## src/rtl/leg_phase_responder.sv

```systemverilog
// leg_phase_responder
//   Responder end of the three-phase gait handshake. Times each gait phase,
//   drives the lift/swing actuator enables and returns per-phase ready
//   signals to the gait sequencer. One instance per leg.
//
// Ports
//   clk      in   system clock, rising edge
//   rst      in   asynchronous active-low reset
//   en       in   timer enable; low pauses the timer and gates rdy* low
//   ack0     in   sequencer phase-0 accept strobe
//   ack1     in   sequencer phase-1 accept strobe
//   act2     in   sequencer phase-2 active level
//   err_clr  in   synchronous clear of err
//   rdy0     out  phase 0 may complete
//   rdy1     out  phase 1 may complete
//   rdy2     out  phase 2 may complete
//   lift     out  lift actuator enable
//   swing    out  swing actuator enable
//   phase    out  current phase (0, 1 or 2)
//   err      out  sticky protocol error
module leg_phase_responder #(
  parameter int unsigned CNT_W = 16,
  parameter int unsigned T0    = 100,
  parameter int unsigned T1    = 200,
  parameter int unsigned T2    = 200
) (
  input  logic       clk,
  input  logic       rst,
  input  logic       en,
  input  logic       ack0,
  input  logic       ack1,
  input  logic       act2,
  input  logic       err_clr,
  output logic       rdy0,
  output logic       rdy1,
  output logic       rdy2,
  output logic       lift,
  output logic       swing,
  output logic [1:0] phase,
  output logic       err
);

  // Terminal timer values; a duration of 0 behaves as 1.
  localparam logic [CNT_W-1:0] L0 = (T0 == 0) ? '0 : CNT_W'(T0 - 1);
  localparam logic [CNT_W-1:0] L1 = (T1 == 0) ? '0 : CNT_W'(T1 - 1);
  localparam logic [CNT_W-1:0] L2 = (T2 == 0) ? '0 : CNT_W'(T2 - 1);

  typedef enum logic [2:0] {
    S_SETTLE,
    S_RDY0,
    S_LIFT,
    S_RDY1,
    S_SWING,
    S_RDY2
  } state_t;

  state_t           r_state;
  state_t           w_next;
  logic [CNT_W-1:0] r_timer;
  logic [CNT_W-1:0] w_last;
  logic             w_timed;
  logic             w_done;
  logic             w_err_set;
  logic [1:0]       w_phase;

  always_comb begin
    w_last  = '0;
    w_timed = 1'b0;
    case (r_state)
      S_SETTLE: begin w_last = L0; w_timed = 1'b1; end
      S_LIFT:   begin w_last = L1; w_timed = 1'b1; end
      S_SWING:  begin w_last = L2; w_timed = 1'b1; end
      default:  begin w_last = '0; w_timed = 1'b0; end
    endcase
    w_done = w_timed && en && (r_timer == w_last);
  end

  always_comb begin
    w_next = r_state;
    case (r_state)
      S_SETTLE: if (w_done) w_next = S_RDY0;
      S_RDY0:   if (ack0 && en) w_next = S_LIFT;
      S_LIFT:   if (w_done) w_next = S_RDY1;
      S_RDY1:   if (ack1 && en) w_next = S_SWING;
      // Loss of act2 takes priority over timer expiry.
      S_SWING:  if (!act2) w_next = S_SETTLE;
                else if (w_done) w_next = S_RDY2;
      S_RDY2:   if (!act2) w_next = S_SETTLE;
      default:  w_next = S_SETTLE;
    endcase
  end

  always_comb begin
    w_err_set = (ack0 && (r_state != S_RDY0)) ||
                (ack1 && (r_state != S_RDY1)) ||
                (act2 && ((r_state == S_SETTLE) || (r_state == S_RDY0) ||
                          (r_state == S_LIFT)   || (r_state == S_RDY1))) ||
                (!act2 && (r_state == S_SWING));
  end

  always_comb begin
    case (w_next)
      S_LIFT, S_RDY1:  w_phase = 2'd1;
      S_SWING, S_RDY2: w_phase = 2'd2;
      default:         w_phase = 2'd0;
    endcase
  end

  // Outputs are decoded from the next state so they change on the same
  // edge as the state register, with no input-to-output combinational path.
  always_ff @(posedge clk or negedge rst) begin
    if (!rst) begin
      r_state <= S_SETTLE;
      r_timer <= '0;
      rdy0    <= 1'b0;
      rdy1    <= 1'b0;
      rdy2    <= 1'b0;
      lift    <= 1'b0;
      swing   <= 1'b0;
      phase   <= 2'd0;
      err     <= 1'b0;
    end else begin
      r_state <= w_next;
      if (w_next != r_state)
        r_timer <= '0;
      else if (w_timed && en)
        r_timer <= r_timer + CNT_W'(1);
      rdy0  <= (w_next == S_RDY0) && en;
      rdy1  <= (w_next == S_RDY1) && en;
      rdy2  <= (w_next == S_RDY2) && en;
      lift  <= (w_next == S_LIFT)  || (w_next == S_RDY1);
      swing <= (w_next == S_SWING) || (w_next == S_RDY2);
      phase <= w_phase;
      if (w_err_set)
        err <= 1'b1;
      else if (err_clr)
        err <= 1'b0;
    end
  end

endmodule

```

## config.mk

```make
export PLATFORM = asap7
export DESIGN_NAME = leg_phase_responder
export DESIGN_NICKNAME = d
export VERILOG_FILES = /design/src/rtl/leg_phase_responder.sv
export SDC_FILE = /design/constraint.sdc
export NUM_CORES = 1
export LEC_CHECK = 0
export BUFFER_PORTS_ARGS = -buffer_cell BUFx2_ASAP7_75t_R
export CORE_ASPECT_RATIO = 1.4
export CORE_UTILIZATION = 40
export CORNER = BC
export DETAILED_ROUTE_END_ITERATION = 10
export PLACE_DENSITY = 0.55
export SETUP_SLACK_MARGIN = 10.0
export SLEW_MARGIN = 20
export SYNTH_ARGS = -nofsm -noshare
export SYNTH_HDL_FRONTEND = slang
export SYNTH_SLANG_ARGS = --single-unit
```

## constraint.sdc

```tcl
# times in ps, capacitances in fF
create_clock -name clk -period 290 [get_ports clk]
set_input_delay 14.5 -clock clk [delete_from_list [all_inputs] [get_ports clk]]
set_output_delay 14.5 -clock clk [all_outputs]
set_load 10 [all_outputs]
```

==> results of run 1 <==
[state kept, by name (all words and copies together), names as in the netlist]
name	count
err	1
phase	2
r_state	1
r_timer	16
rdy0	1
rdy1	1
rdy2	1
[per-stage QoR]
stage               hold slack (ps)  std cells  power (mW)  area (µm²)  setup WS (ps)
CTS                            2.90        237       0.553        24.5           65.3
detailed placement             27.2        230       0.478        23.9           71.2
floorplan                     -2.40        164       0.464        22.0           80.1
global route                   2.75        237       0.568        24.5           59.5
finish                         3.47        237       0.550        24.5           64.3
global placement               26.8        230       0.476        23.9           71.8
[worst max-delay path, cell delays in order, from the launching register on]
cell and delay, ps:
DFFASRHQNx1 70, AND2x2 31, OA211x2 23, OA211x2 28, AOI21x1 32, AND3x1 26
[power breakdown]
group / switching, mW / total (mW) / internal [mW]
sequential: 0.0801 / 0.252 / 0.172
clock: 0.0374 / 0.0750 / 0.0376
combinational: 0.0934 / 0.223 / 0.129
total: 0.211 / 0.550 / 0.339
[metal layers]
| metal | vias to the layer above | routed length [µm] | global-route usage | part of all wire |
|---|---|---|---|---|
| M7 | - | 0 | 0 | 0 |
| M6 | 0 | 0 | 0 | 0 |
| M5 | 0 | 6 | 0.0181 | 0.016 |
| M4 | 5 | 18 | 0.0120 | 0.049 |
| M3 | 51 | 197 | 0.120 | 0.54 |
| M2 | 786 | 142 | 0.112 | 0.39 |
| M1 | 531 | - | - | - |
[how the worst min path moves through the flow]
stage | endpoint | cells past startpoint | slack (ps)
2_1_floorplan | err | 0 | -2
3_3_place_gp | r_timer[2] | 1 | 27
3_5_place_dp | r_timer[2] | 1 | 27
4_1_cts | err | 3 | 3
5_1_grt | err | 3 | 3
6_report | err | 3 | 3
[layout make-up]
type                       count  area share
multi-input combinational     95       0.437
sequential                    23       0.356
tap                           62      0.0737
timing repair buffer          17      0.0505
tie                           23      0.0410
inverter                      13      0.0238
clock buffer                   4      0.0184
[timing repair]
action,in CTS,in global routing
hold buffers,3,0
endpoints found under the hold margin,26,0
setup endpoints to repair,0,0
[kinds of logic after synthesis]
| family | Yosys count | synth area share |
|---|---|---|
| simple gates | 62 | 0.297 |
| flops | 23 | 0.414 |
| buf+inv | 23 | 0.0748 |
| compound gates | 22 | 0.128 |
| xor+xnor | 11 | 0.0838 |
| other cells | 1 | 0.00208 |
[layout by cell type, fill, tap and decap left out, types with 2 or more instances in the layout]
cell | Yosys | final
TIEHIx1 | 1 | 23
AND2x4 | 2 | 2
OR5x1 | 2 | 2
BUFx2 | 4 | 20
AND4x1 | 2 | 2
AOI21x1 | 2 | 2
NOR3x1 | 2 | 2
XOR2x2 | 8 | 8
OA21x2 | 3 | 3
AND3x2 | 3 | 3
AND5x1 | 2 | 2
NOR2x1 | 4 | 4
OR4x1 | 7 | 7
OA211x2 | 3 | 3
AO21x1 | 3 | 3
XNOR2x2 | 3 | 3
OR4x2 | 2 | 2
NAND2x1 | 2 | 2
AND2x2 | 13 | 13
OAI21x1 | 7 | 7
INVx1 | 12 | 12
OR3x1 | 5 | 5
DFFASRHQNx1 | 23 | 23
AND3x1 | 11 | 11
==> results.cfg, run 1 <==
[synth]
avgSynthCellArea_um2 = 0.148
synth_common_cells = DFFASRHQNx1 (23), AND2x2 (13), INVx1 (12)
post-synth-top-area-cell = DFFASRHQNx1
synth_area_leaders = DFFASRHQNx1 (41%), XOR2x2 (6.1%), AND2x2 (5.4%)
synth_flop_cell = DFFASRHQNx1
seq_area_frac_synth = 0.414
synth.distinct_cells = 36
synth_top_cell_area_share = 0.414
synth.most_common_cell = DFFASRHQNx1
synth-async-reset-ratio = 1.00
syn-instance-count = 142
synth.cell_area_um2 = 21.1
yosys_warnings = 1
synth_seq_cells = 23

[timing]
slew_violations = 0
tightest_slew_ps = 77.7
fmax_ghz = 4.43
tns_ps = 0
fin_crit_ps = 226
hold_viol_final = 0
period_share = 0.778
finalClockSkew_ps = 3.52
setup_viol = 0
rsz0062_at_grt = false
max-slew-margin-rel = 0.757

[route]
wl_um = 365
drcViolationCount = 0
drtIter0Drc = 13
firstDrtPassIters = 2
routed_via_density = 5.79
drt-wirelength-per-cell_um = 1.54
vias = 1373
ant_nets = 0

[pwr]
p_leak_nw = 12.7
power_density_nw_per_um2 = 22400
ir_drop_mv = 3.37

[floorplanning]
start_util = 0.412
coreArea_um2 = 51.1
rows = 31
die_y_um = 10.6
io_pins = 15
die_w_um = 8.13
fp.dieArea_um2 = 86.1

[global_routing]
grt_max_degree = 24
grt_usage = 0.0544
grt_pass1_vias = 1281
grt_pass1_wl_um = 591
overflow = 0

[critical_path]
crit_end = r_timer[5]
crit_required_ps = 313
r2r-end = r_timer[5]
arrival_ps = 249
crit_fanout = 11
startpoint = phase[0]
crit_type = flop to flop
r2r-start = phase[0]
r2r_cells = 5
reg2reg_slack_ps = 64
cp-start-kind = flop
cp-end-kind = flop

[clocking]
postCtsSetupBuffers = 0
cts_root_buffer = BUFx2
cts_tree = built
cts_buffers = 3
path_clk_slew_ps = 30
clk_latency_ps = 36
ctsHtreeMaxLevel = 1
clock_sinks = 23
cts_resized = 0
cts_buffer_depth = 2

[status]
status = complete, no violations

[layout]
drive_gt1_frac = 0.371
diodes = 0
fin_nets = 183
multi_input_area_um2 = 10.7
seq_area_um2 = 8.72
fill_cells = 264
fin_util = 0.480
areaGrowthSynthToFinish_pct = 16.5

[placed_design]
gp_congestion = 0.523
dp_hpwl_um = 275
portBuffers = 14

[flow_run]
drv_cap = 0

[hold_path]
min_path_type = input port to flop
hp-start = err_clr
Power figures use the tool's default switching activity.
==> run 2: changes to the inputs <==
==> constraint.sdc (replaced) <==
# times in ps, capacitances in fF
create_clock -name clk -period 210 [get_ports clk]
set_input_delay 10.5 -clock clk [delete_from_list [all_inputs] [get_ports clk]]
set_output_delay 10.5 -clock clk [all_outputs]
set_load 10 [all_outputs]
==> results.cfg, run 2 (synthesis gave the netlist of run 1 again) <==
[status]
status = complete, no violations

[critical_path]
path_cells = BUFx3, NOR2x1, OR4x1, OR3x2, XOR2x2, AND2x2
crit_required_ps = 234
path_delay_family = simple AND/OR/NAND/NOR gates
r2r-start = phase[1]
crit_path_max_incr_delay_ps = 57
cp-end-kind = flop
crit_slowest_cell = DFFASRHQNx1
arrival_ps = 222
crit_type = flop to flop
r2r-end = r_timer[6]
reg2reg_slack_ps = 12
cp-start-kind = flop
crit_buf_inv = 1
r2r_cells = 6
crit_fanout = 5
startpoint = phase[1]

[route]
routed_via_density = 5.78
drcViolationCount = 0
highest_layer = M5
vias = 1502
wl_um = 386
wl_m3_um = 213
routed-wl-m4_um = 24
firstDrtPassIters = 2
ant_nets = 0
wl_m2_um = 142
drtIter0Drc = 35
drt-wirelength-per-cell_um = 1.48

[timing]
slew_violations = 0
setup_viol = 0
tightest_slew_ps = 77.1
period_share = 0.942
max-slew-margin-rel = 0.759
tns_ps = 0
hold_viol_final = 0
rsz0062_at_grt = true
fin_crit_ps = 198
finalClockSkew_ps = 3.24
fmax_ghz = 5.06

[floorplanning]
io_pins = 15
fp.dieArea_um2 = 86.1
rows = 31
die_y_um = 10.6
coreArea_um2 = 51.1
die_w_um = 8.13
start_util = 0.412

[placed_design]
dp_cells = 245
portBuffers = 14
dp_hpwl_um = 299
gp_congestion = 0.523

[layout]
diodes = 0
biggestRegsByFlops = r_timer: 16 flops, phase: 2 flops
fin_nets = 206
drive_gt1_frac = 0.455
largest_reg_flops = 16
instances_no_fill = 260
top_register = r_timer
areaGrowthSynthToFinish_pct = 25.6
final_cell_mix = DFFASRHQNx1 (23), TIEHIx1 (23), BUFx2 (22)

[pwr]
ir_drop_mv = 4.54
p_int_uw = 506
power_density_nw_per_um2 = 30700
p_leak_nw = 15.1
combPwrFrac = 0.534
clockPowerShare = 0.091
pwr-share-seq = 0.375
sw_frac_of_total = 0.376
net-switching-power_uw = 305

[clocking]
cts_tree = built
cts_buffer_depth = 2
ctsHtreeMaxLevel = 1
clock_sinks = 23
cts_root_buffer = BUFx2
path_clk_slew_ps = 27
clk_latency_ps = 35
cts_buffers = 3

[global_routing]
grt_pass1_wl_um = 611
grt_usage = 0.0556
grt_pass1_vias = 1333
overflow = 0
grt_max_degree = 24

[hold_path]
min_path_type = input port to asynchronous set/reset pin

[flow_run]
drv_cap = 0
## run 2: repair_timing
item / CTS / global route
gates resized for setup: 0 / 1
setup buffers: 4 / 3
hold endpoints to repair: 26 / 1
pin swaps: 0 / 0
setup endpoints to repair: 11 / 13
hold buffers: 3 / 1
## run 2: per-stage QoR
stage | power, mW | hold slack [ps] | util | instance area (µm²) | setup slack [ps]
finish | 0.811 | 3.22 | 0.518 | 26.4 | 12.3
CTS | 0.802 | 0.664 | 0.511 | 26.1 | 8.99
detailed placement | 0.717 | 23.0 | 0.494 | 25.2 | 9.39
global placement | 0.713 | 23.1 | 0.494 | 25.2 | 11.2
global route | 0.836 | 4.03 | 0.518 | 26.4 | 9.27
floorplan | 0.642 | -6.40 | - | 22.0 | 6.96
## run 2: cell type report
| cell class | instances | area (µm²) |
|---|---|---|
| fill | 267 | 24.6 |
| multi-input combinational | 95 | 10.7 |
| sequential | 23 | 8.72 |
| timing repair buffer | 40 | 3.30 |
| tap | 62 | 1.81 |
| tie | 23 | 1.01 |
| inverter | 13 | 0.598 |
| clock buffer | 4 | 0.292 |
## run 2: power groups by stage
stage	Sequential (mW)	Combinational (mW)	Clock, mW
floorplan	0.316	0.326	0
global placement	0.315	0.397	0
detailed placement	0.317	0.400	0
CTS	0.307	0.419	0.0757
global route	0.309	0.449	0.0792
finish	0.304	0.433	0.0742
## run 2: tightest hold or removal path, delay by kind of cell
family	cells	cell delay [ps]
buf+inv	3	56
## run 2: worst max-delay path by stage
| stage | endpoint | slack, ps | cells after the start |
|---|---|---|---|
| 2_1_floorplan | r_timer[13] | 7 | 5 |
| 3_3_place_gp | r_timer[5] | 11 | 6 |
| 3_5_place_dp | r_timer[5] | 9 | 6 |
| 4_1_cts | r_timer[11] | 9 | 6 |
| 5_1_grt | r_timer[13] | 9 | 5 |
| 6_report | r_timer[6] | 12 | 6 |
## run 2: routing by layer
layer  global-route usage  vias up
M7                      0        -
M6                      0        0
M5                 0.0171        0
M4                 0.0106        4
M3                  0.127       60
M2                  0.113      861
M1                      -      577
==> run 3: changes to the inputs <==
--- a/config.mk
+++ b/config.mk
@@ -6,11 +6,12 @@
 export NUM_CORES = 1
 export LEC_CHECK = 0
 export BUFFER_PORTS_ARGS = -buffer_cell BUFx2_ASAP7_75t_R
-export CORE_ASPECT_RATIO = 1.4
-export CORE_UTILIZATION = 40
+export CELL_PAD_IN_SITES_DETAIL_PLACEMENT = 1
+export CELL_PAD_IN_SITES_GLOBAL_PLACEMENT = 2
+export CORE_UTILIZATION = 36
 export CORNER = BC
 export DETAILED_ROUTE_END_ITERATION = 10
-export PLACE_DENSITY = 0.55
+export PLACE_DENSITY = 0.72
 export SETUP_SLACK_MARGIN = 10.0
 export SLEW_MARGIN = 20
 export SYNTH_ARGS = -nofsm -noshare
==> constraint.sdc (replaced) <==
# times in ps, capacitances in fF
create_clock -name clk -period 180 [get_ports clk]
set_input_delay 9 -clock clk [delete_from_list [all_inputs] [get_ports clk]]
set_output_delay 9 -clock clk [all_outputs]
set_load 10 [all_outputs]
==> results.cfg, run 3 (synthesis gave the netlist of run 1 again) <==
[status]
status = finished with violations
violations = negative setup slack

[pwr]
fin_total_pwr_mw = 1.08
power_density_nw_per_um2 = 36800
p_leak_nw = 18.6
ir_drop_mv = 5.69

[global_routing]
grt_usage = 0.0638
grt_pass1_wl_um = 735
overflow = 0
grt_max_degree = 24
grt_pass1_vias = 1615

[floorplanning]
rows = 28
start_util = 0.366
coreArea_um2 = 57.6
fp.dieArea_um2 = 93.1
die_y_um = 9.65
die_w_um = 9.65
io_pins = 15

[critical_path]
crit_fanout = 7
crit_required_ps = 205
path_delay_family = flip-flops
reg2reg_slack_ps = -16
crit_path_max_incr_delay_ps = 63
crit_slowest_cell = DFFASRHQNx1
path_cells = OA211x2, NAND2x2, OR2x4, XOR2x2, AND2x2
crit_type = flop to flop
arrival_ps = 220
crit_buf_inv = 0
cp-end-kind = flop
cp-start-kind = flop

[clocking]
cts_tree = built
clock_sinks = 23
clk_latency_ps = 36
cts_buffers = 3
cts_root_buffer = BUFx2
path_clk_slew_ps = 29
ctsHtreeMaxLevel = 1
cts_buffer_depth = 2

[route]
routed_via_density = 5.81
drt-wirelength-per-cell_um = 1.64
drtIter0Drc = 12
drcViolationCount = 0
ant_nets = 0
vias = 1593
wl_um = 449
firstDrtPassIters = 3

[timing]
fmax_ghz = 5.12
tns_ps = -196
tightest_slew_ps = 76.1
hold_viol_final = 0
setup_slack_ps = -15.5
slew_violations = 0
max-slew-margin-rel = 0.762
setup_viol = 17
whs_ps = 0.415
fin_crit_ps = 196
rsz0062_at_grt = true
finalClockSkew_ps = 3.32
period_share = 1.09

[hold_path]
min_path_type = input port to asynchronous set/reset pin

[layout]
design_area_um2 = 29.3
fin_nets = 226
biggestRegsByFlops = r_timer: 16 flops, phase: 2 flops
final_cell_mix = BUFx3 (37), DFFASRHQNx1 (23), TIEHIx1 (23)
layout_commonest_cell = BUFx3
diodes = 0
drive_gt1_frac = 0.514
largest_reg_flops = 16
areaGrowthSynthToFinish_pct = 39.3
top_register = r_timer

[placed_design]
gp_congestion = 0.527
dp_hpwl_um = 337
postPlaceCellArea_um2 = 26.7
portBuffers = 14
pre_cts_ws_ps = -14.6

[flow_run]
drv_cap = 0
## run 3: changes by cell type in the layout (fill, tap and decap cells not counted)
| cell | delta |
|---|---|
| INVx1 | -1 |
| AND5x1 | -1 |
| INVx2 | -1 |
| BUFx12f | +4 |
| INVx3 | +2 |
| AND5x2 | +1 |
| AND2x4 | +3 |
| AND2x2 | -3 |
| BUFx6f | +3 |
| BUFx2 | -3 |
| BUFx3 | +16 |
## run 3: report_power, final
group / switching (mW) / leakage (nW) / internal (mW)
Sequential: 0.0610 / 2.59 / 0.277
Combinational: 0.266 / 15.8 / 0.384
Clock: 0.0603 / 0.174 / 0.0299
## run 3: worst min-delay path, cell delays in order
cell and delay (ps):
BUFx2 10, BUFx2 11, BUFx2 35
## run 3: final timing paths
kind                             from           to  depth (start not counted)
max                          phase[1]  r_timer[10]                          5
min                               rst  r_timer[11]                          3
max reg2reg                  phase[1]  r_timer[10]                          5
min reg2reg                r_timer[9]   r_timer[9]                          3
max in group asynchronous         rst     phase[0]                          3
min in group clk              err_clr          err                          4
## run 3: stage by stage
step / std cells / util
after detailed placement: 257 / 0.464
after global routing: 274 / 0.510
final: 274 / 0.510
after CTS: 273 / 0.501
after floorplan: 164 / -
after global placement: 257 / 0.464
## run 3: final cells by class
class,count,area (µm²)
Timing Repair Buffer,60,5.96
Inverter,13,0.642
Multi-Input combinational cell,95,11.1
Sequential cell,23,8.72
Tie cell,23,1.01
Tap cell,56,1.63
Fill cell,415,28.2
Clock buffer,4,0.292
## run 3: metal layers
metal	GRT usage	wire length, µm	vias to the layer above
M6	0	0	0
M3	0.147	243	56
M5	0.0166	10	0
M4	0.0132	24	13
M2	0.129	171	907
M7	0	0	-
M1	-	-	617
## run 3: timing repair
| action | 4_1_cts | 5_1_grt |
|---|---|---|
| gates cloned | 1 | 0 |
| hold endpoints to repair | 27 | 1 |
| setup buffers | 7 | 0 |
| pin swaps | 15 | 17 |
| hold buffers | 4 | 1 |
| gates resized for setup | 19 | 8 |
| setup endpoints to repair | 22 | 24 |
